### config.mk
export PLATFORM = asap7
export DESIGN_NAME = tile_read_sequencer
export DESIGN_NICKNAME = d
export VERILOG_FILES = /design/src/rtl/tile_pkg.sv /design/src/rtl/tile_lane_skew.sv /design/src/rtl/tile_read_sequencer.sv
export SDC_FILE = /design/constraint.sdc
export NUM_CORES = 1
export LEC_CHECK = 0
export BUFFER_PORTS_ARGS = -buffer_cell BUFx2_ASAP7_75t_R
export CELL_PAD_IN_SITES_DETAIL_PLACEMENT = 0
export CELL_PAD_IN_SITES_GLOBAL_PLACEMENT = 1
export CORE_AREA = 2 2 21.6 21.8
export CORNER = WC
export CTS_BUF_LIST = BUFx16f_ASAP7_75t_R
export CTS_CLUSTER_DIAMETER = 40
export DETAILED_ROUTE_END_ITERATION = 7
export DIE_AREA = 0 0 23.6 23.8
export GPL_TIMING_DRIVEN = 0
export PLACE_DENSITY_LB_ADDON = 0.2
export REMOVE_ABC_BUFFERS = 1
export SETUP_SLACK_MARGIN = 30.0
export SYNTH_ARGS = -nofsm -noshare
export SYNTH_HDL_FRONTEND = slang
export SYNTH_SLANG_ARGS = --single-unit
export TNS_END_PERCENT = 5
### constraint.sdc
# times in ps, capacitances in fF
create_clock -name clock -period 1480 [get_ports clock]
set_clock_uncertainty 5 [all_clocks]
set_input_delay 296 -clock clock [delete_from_list [all_inputs] [get_ports clock]]
set_output_delay 296 -clock clock [all_outputs]
set_load 1 [all_outputs]
### src/rtl/tile_pkg.sv
// Shared definitions for the tile read sequencer.
//   SIZE   : default number of tile-buffer lanes
//   AW     : default per-lane read address width
//   DATA_W : width of one tile-buffer read word
//   state_t: sequencer FSM states
package tile_pkg;
  localparam int SIZE   = 8;
  localparam int AW     = 10;
  localparam int DATA_W = 128;

  typedef enum logic [1:0] {IDLE, RUN, DRAIN} state_t;
endpackage

### src/rtl/tile_lane_skew.sv
// One lane of the systolic read skew. Lane LANE reads row (t - LANE) when
// that row lies inside the tile, so each lane trails its neighbour by one
// issue slot.
//   clock, reset_n : clock, synchronous active-low reset
//   issue          : an issue slot happens this cycle (not paused)
//   t              : issue counter for this slot
//   base, len      : tile base row address and row count
//   enb, addr      : registered read enable / address for this lane
//   lane_valid     : enb delayed one cycle (read data valid)
module tile_lane_skew #(
  parameter int AW   = 10,
  parameter int TW   = 12,
  parameter int LANE = 0
) (
  input  logic          clock,
  input  logic          reset_n,
  input  logic          issue,
  input  logic [TW-1:0] t,
  input  logic [AW-1:0] base,
  input  logic [AW:0]   len,
  output logic          enb,
  output logic [AW-1:0] addr,
  output logic          lane_valid
);

  logic [TW-1:0] off;
  logic          hit;

  // off only means something when t >= LANE; hit gates on that first
  assign off = t - TW'(LANE);
  assign hit = issue && (t >= TW'(LANE)) && (off < TW'(len));

  always_ff @(posedge clock) begin
    if (!reset_n) begin
      enb        <= 1'b0;
      addr       <= '0;
      lane_valid <= 1'b0;
    end else begin
      enb        <= hit;
      lane_valid <= enb;
      // address holds while the lane is idle or paused
      if (hit) addr <= base + off[AW-1:0];
    end
  end

endmodule

### src/rtl/tile_read_sequencer.sv
// Tile read sequencer: on an accepted start, issues L+SIZE-1 non-paused slots
// to SIZE tile-buffer lanes with a one-slot skew per lane, then drains one
// cycle with a done pulse.
//   clock, reset_n        : clock, synchronous active-low reset
//   start                 : read one tile (sampled in IDLE only)
//   base_addr, length     : tile base row and row count (latched on start)
//   pause                 : back-pressure, freezes issue
//   enb, addrb            : per-lane read enable / packed addresses
//   lane_valid            : per-lane read data valid (enb delayed 1)
//   busy, done            : in RUN/DRAIN, one-cycle completion pulse
module tile_read_sequencer
  import tile_pkg::*;
#(
  parameter int SIZE = tile_pkg::SIZE,
  parameter int AW   = tile_pkg::AW
) (
  input  logic                 clock,
  input  logic                 reset_n,
  input  logic                 start,
  input  logic [AW-1:0]        base_addr,
  input  logic [AW:0]          length,
  input  logic                 pause,
  output logic [SIZE-1:0]      enb,
  output logic [SIZE*AW-1:0]   addrb,
  output logic [SIZE-1:0]      lane_valid,
  output logic                 busy,
  output logic                 done
);

  // counter must reach L+SIZE-1 with L up to 2^AW
  localparam int TW = AW + 2 + $clog2(SIZE);

  state_t                   state, state_nx;
  logic [TW-1:0]            t, t_nx, t_cur, t_end;
  logic [AW-1:0]            base_q, base_cur;
  logic [AW:0]              len_q, len_cur;
  logic                     accept, issue, done_nx;
  logic [SIZE-1:0][AW-1:0]  addr_q;

  // t has reached L+SIZE-1 once the last slot (t = L+SIZE-2) is issued
  assign t_end = TW'(len_q) + TW'(SIZE) - TW'(1);

  always_comb begin
    state_nx = state;
    t_cur    = t;
    base_cur = base_q;
    len_cur  = len_q;
    accept   = 1'b0;
    issue    = 1'b0;
    done_nx  = 1'b0;
    case (state)
      IDLE: begin
        // done high here means a zero-length tile just finished; a start in
        // that cycle is ignored
        if (start && !done) begin
          if (length == '0) begin
            done_nx = 1'b1;
          end else begin
            // slot t=0 is issued on the accepting edge so enb[0] rises in
            // the very next cycle; the lanes see the live inputs
            accept   = 1'b1;
            t_cur    = '0;
            base_cur = base_addr;
            len_cur  = length;
            issue    = !pause;
            state_nx = RUN;
          end
        end
      end
      RUN: begin
        if (t == t_end) begin
          state_nx = DRAIN;
          done_nx  = 1'b1;
        end else begin
          issue = !pause;
        end
      end
      DRAIN:   state_nx = IDLE;
      default: state_nx = IDLE;
    endcase
    t_nx = (state_nx == IDLE) ? '0 : t_cur + TW'(issue);
  end

  always_ff @(posedge clock) begin
    if (!reset_n) begin
      state  <= IDLE;
      t      <= '0;
      base_q <= '0;
      len_q  <= '0;
      busy   <= 1'b0;
      done   <= 1'b0;
    end else begin
      state <= state_nx;
      t     <= t_nx;
      if (accept) begin
        base_q <= base_addr;
        len_q  <= length;
      end
      busy <= (state_nx != IDLE);
      done <= done_nx;
    end
  end

  for (genvar k = 0; k < SIZE; k++) begin : g_lane
    tile_lane_skew #(.AW(AW), .TW(TW), .LANE(k)) u_lane (
      .clock      (clock),
      .reset_n    (reset_n),
      .issue      (issue),
      .t          (t_cur),
      .base       (base_cur),
      .len        (len_cur),
      .enb        (enb[k]),
      .addr       (addr_q[k]),
      .lane_valid (lane_valid[k])
    );
  end

  assign addrb = addr_q;

endmodule

Word level (Yosys, flattened, before mapping). Index checks and enable logic that the tools add are counted. W data, S select, Z words.

Register bits after elaboration: 136. Input bits: 25. Output and inout bits: 98. Logic and storage cells: 113.

Add/sub/neg operators: 18. Magnitude comparators: 15. Equal/unequal tests: 2. Mux-type cells: 24. Bitwise logic cells: 1. Reduce and logical (&&, ||, !) cells: 23.

Operators with widths (count): $lt A15 B11 Y1 (8); $add A10 B10 Y10 (8); $ge A15 B3 Y1 const B (4); $sub A15 B3 Y15 const B (4); $mux W15 (3); $mux W11 (3); $ge A15 B2 Y1 const B (2); $mux W10 (3); $sub A15 B2 Y15 const B (2); $logic_and A1 B1 Y1 (16); $add A15 B1 Y15 (1); $eq A15 B15 Y1 (1); $ge A15 B1 Y1 const B (1); $sub A15 B1 Y15 const B (1); $sub A12 B1 Y13 const B (1); $add A11 B4 Y12 const B (1); $logic_not A11 Y1 (1); $mux W1 (9); $mux W2 (3); $logic_not A2 Y1 (2); $pmux W1 S2 (2); $pmux W2 S2 (1); $eq A2 B1 Y1 const B (1); $logic_not A1 Y1 (2); 3 further kinds (3).

Logic depth before layout (Yosys ltp).
Depth after elaboration: 7. Mapped depth: 26. Gate-level depth less buffers: 19.

By module. A second synthesis with hierarchy kept.

Cells, all modules: 1857. Area total of the unflattened synthesis: 221.208 um2.

Modules (own cells, without submodules): tile_read_sequencer (instances 1, cells an instance 308, area each 37.208 um2, sequential area each 11.664 um2); tile_lane_skew (g_lane[1].u_lane) (instances 1, cells an instance 235, area each 28.110 um2, sequential area each 3.499 um2); tile_lane_skew (g_lane[3].u_lane) (instances 1, cells an instance 221, area each 25.967 um2, sequential area each 3.499 um2); tile_lane_skew (g_lane[7].u_lane) (instances 1, cells an instance 195, area each 23.765 um2, sequential area each 3.499 um2); tile_lane_skew (g_lane[5].u_lane) (instances 1, cells an instance 194, area each 23.649 um2, sequential area each 3.499 um2); tile_lane_skew (g_lane[6].u_lane) (instances 1, cells an instance 193, area each 22.920 um2, sequential area each 3.499 um2); tile_lane_skew (g_lane[2].u_lane) (instances 1, cells an instance 178, area each 21.068 um2, sequential area each 3.499 um2); tile_lane_skew (g_lane[4].u_lane) (instances 1, cells an instance 184, area each 20.776 um2, sequential area each 3.499 um2); tile_lane_skew (g_lane[0].u_lane) (instances 1, cells an instance 149, area each 17.744 um2, sequential area each 3.499 um2).

Worst setup path before layout. OpenSTA, ideal clock, no wires.

Path kind: input port to flip-flop. Start: input port length[7]. End: register g_lane[0].u_lane.addr[9]. Setup time: 8.5 ps. Data arrival time: 1381.9 ps. Required time: 1466.5 ps. Setup slack: 84.7 ps. Stages: 25. Buffers on the path: 6. Cells stage by stage: OR4x1 -> NOR3x1 -> OR2x2 -> BUFx6f -> BUFx2 -> BUFx3 -> BUFx2 -> NOR2x1 -> AO21x1 -> BUFx2 -> FAx1 -> INVx1 -> AO22x1 -> OA21x2 -> AO21x1 -> OA22x2 -> AO21x1 -> OA21x2 -> MAJx2 -> OA21x2 -> FAx1 -> AO21x1 -> XNOR2x2 -> OA211x2 -> BUFx2.

Cells in the longest elaborated chain, start to end: 6. Elaborated cells on any way between the ends: 16. Those cells by class: add/sub (1); order compare (1); mux (12); reduce/logical (2).

Ends and longest elaborated chain: from (decl) (RTL line tile_read_sequencer.sv:21) `input logic [AW:0] length,`; $logic_not A11 Y1 (RTL line tile_read_sequencer.sv:56) `if (length == '0) begin`; $mux W15 / $mux W11 (equally long branches) (RTL line tile_read_sequencer.sv:56); $mux W15 / $mux W11 (equally long branches) (RTL line tile_read_sequencer.sv:55) `if (start && !done) begin`; $mux W15 / $mux W11 (equally long branches) (RTL line tile_read_sequencer.sv:51) `case (state)`; $lt A15 B11 Y1 (RTL line tile_lane_skew.sv:31) `assign hit = issue && (t >= TW'(LANE)) && (off < TW'(len));`; $logic_and A1 B1 Y1 (RTL line tile_lane_skew.sv:31); to (signal assigned) (RTL line tile_lane_skew.sv:42) `if (hit) addr <= base + off[AW-1:0];`; to (decl) (RTL line tile_lane_skew.sv:22) `output logic [AW-1:0] addr,`.

Several ways; a longest one is shown, not always the timed one. A chain may end at the register's enable or synchronous reset.

Final worst setup path. Ends and elaborated chain as after synthesis.

==> results.toml <==
[pwr]
p_sw_share_pct = 29.0
comb_power_share_pct = 27.6
powerDensity_nw_per_um2 = 1530
power_w = 0.000291
vdd_drop_max_mv = 0.834
intPower_w = 0.000204
seqPwrFrac_pct = 31.5
clkPwrFrac_pct = 40.9
switchingPower_w = 0.0000845
cellLeakagePower_nw = 2760

[yosys]
ys.flop_type = "DFFHQNx1"
async_reset_ff_share_pct = 0
synthesis.area_um2 = 181
syn_inst = 1510
syn_avg_cell_area_um2 = 0.120
yosysTopAreaCellShare_pct = 21.9
synth_top_area_cell = "DFFHQNx1"
netlist-cell-type-count = 47
synth-seq-cells = 136
synthTopCellsByArea = "DFFHQNx1 22%, XNOR2x2 13%, MAJx2 6.1%"
synthesis.yosys.warnings = 1
ys_seq_area_share_pct = 21.9

[final_layout]
final_common_cell = "INVx1"
syn2layout_area_growth_pct = 5.22
post-route-util_pct = 50.1
final_cell_mix = "172 x INVx1, 147 x XNOR2x2, 136 x DFFHQNx1, 121 x BUFx2, 94 x NAND2x1"
n_fill_cell = 2073
antenna_cells = 0
fin_nets = 1532
seq_area_um2 = 39.7
multi_input_area_um2 = 118
fin_cells = 1645
drive_gt1_share_pct = 47.9
fin_area_um2 = 190

[routing]
dr.pass1.iters = 4
antenna_left = 0
drt_wl_total_um = 4520
wl_per_cell_um = 2.75
post_drt_via_cell_ratio = 7.83
via_count = 12900
first_iter_violations = 219
drc = 0

[sta]
fmax_mhz = 757
setup_viol = 0
hold_viol_final = 0
setup_slack_ps = 159
rsz0062_at_grt = "no"
fin_crit_ps = 1321
tightestPinTransition_ps = 274
post-route-period-util_pct = 89.3
relSlewSlack_pct = 14.3
drv_slew = 0

[cts]
cts_inserted_buffers = 17
cts_hold_buf = 0
cts-resized-gates = 0
cts_tree = "done"
clockRootBuffer = "BUFx16f"
clockBufferDepth = 2
cts_setup_buffers = 0
htree_levels = 4
cts.sink_count = 136
clkTransAtPathRegs_ps = 16
clk_latency_ps = 86

[global_routing]
grt-ovfl-total = 0
grt_pass1_vias = 11300
grt_pass1_wl_um = 6650
grt_use_total_pct = 9.56
grt_max_degree = 55

[floorplan]
die_width_um = 23.6
dieArea_um2 = 562
start_util_pct = 47.6
num_rows = 72
coreArea_um2 = 380
die_h_um = 23.8
ios = 123

[setup_path]
startpoint_type = "input port"
critPathCaptureType = "flop"
worst-setup-path-type = "input port to flop"
crit_arrival_ps = 1387
crit_required_ps = 1545
crit_fanout = 20

[place]
hpwl_um = 3540
io_buffers = 122
placed_area_um2 = 182
pre_cts_slack_ps = 7.45
gp_congestion = 0.585
dpl.cell_count = 1610

[run_status]
status = "finished clean"

[job]
drv_cap = 0

[hold_path]
min_path_type = "flop to flop"
==> critical path, cell delays in order <==
cell and delay (ps):
BUFx2 27, OR4x1 86, NOR3x1 81, OR2x2 93, BUFx12f 51, NOR2x1 18, AO21x1 76, FAx1 82
INVx1 26, AO22x1 58, OA21x2 44, AO21x1 40, OA22x2 49, AO21x1 33, OA21x2 34, MAJx2 46
OA21x2 42, FAx1 46, AO21x1 45, XNOR2x2 55, OA211x2 49
==> cell usage after synthesis, drive strengths merged (4+ instances only) <==
cell,instances
AND2,87
AND3,36
AND4,14
AND5,4
AO21,85
AO22,13
AO221,12
AO31,4
AO32,9
AOI21,24
AOI22,8
BUF,182
DFFHQN,136
FA,18
INV,177
MAJ,84
NAND2,95
NOR2,55
NOR3,7
OA21,42
OA211,90
OA22,7
OAI21,20
OAI22,5
OR2,52
OR3,42
OR4,14
OR5,5
XNOR2,153
XOR2,14
==> area by class of cell <==
type                       count  share of cell area (%)
clock buffer                  20                    3.37
clock inverter                11                   0.727
inverter                     177                    4.13
multi-input combinational   1015                    61.9
sequential                   136                    20.8
tap                          144                    2.21
timing repair buffer         142                    6.83
==> logic make-up (layout without fill, tap and decap cells) <==
family	after synthesis	after routing	share of synthesized area [%]
AO/OA/AOI/OAI	333	333	21.3
AND/OR/NAND/NOR	413	413	20.9
flip-flops	136	136	21.9
buffers and inverters	359	350	12.9
adder cells (fa/ha/maj)	102	102	8.12
XOR/XNOR	167	167	14.8
==> registers in the layout, summed over array words and instances (netlist names) <==
| register | cells |
|---|---|
| busy | 1 |
| len_q | 11 |
| g_lane.u_lane.lane_valid | 8 |
| base_q | 10 |
| done | 1 |
| g_lane.u_lane.addr | 80 |
| g_lane.u_lane.enb | 8 |
| state | 2 |
| t | 15 |
==> stage by stage <==
stage / hold slack, ps / setup TNS [ps]
2_1_floorplan: 90.5 / 0
3_3_place_gp: 89.2 / -6691
3_5_place_dp: 89.8 / 0
4_1_cts: 84.5 / 0
5_1_grt: 88.3 / 0
6_report: 85.2 / 0
==> power groups by stage <==
stage / Clock, W / Combinational, W / Sequential [W]
finish: 0.000119 / 0.0000803 / 0.0000917
global route: 0.000123 / 0.0000838 / 0.0000917
CTS: 0.000120 / 0.0000800 / 0.0000917
detailed placement: 0 / 0.0000799 / 0.0000940
global placement: 0 / 0.0000780 / 0.0000940
floorplan: 0 / 0.0000658 / 0.0000936
==> path summary, 6_finish.rpt <==
check | startpoint | end | slack, ps | cells after the start
max | length[7] | g_lane[0].u_lane.addr[9]$_SDFFE_PN0P_ | 159 | 21
min reg2reg | g_lane[4].u_lane.enb$_SDFF_PN0_ | g_lane[4].u_lane.lane_valid$_SDFF_PN0_ | 85 | 2
max reg2reg | state[1]$_SDFF_PN0_ | g_lane[0].u_lane.addr[9]$_SDFFE_PN0P_ | 318 | 19
min | g_lane[4].u_lane.enb$_SDFF_PN0_ | g_lane[4].u_lane.lane_valid$_SDFF_PN0_ | 85 | 2
==> metal layers <==
metal	track usage [%]	share of wire, %	wire length, um	vias to the layer above
M7	0	0	0	-
M6	0	0	0	0
M5	2.16	2.5	111	0
M4	2.38	8.2	369	114
M3	18.8	47	2120	715
M2	23.1	43	1920	7179
M1	-	-	-	4872
No activity file was read; power rests on OpenSTA's default activity.
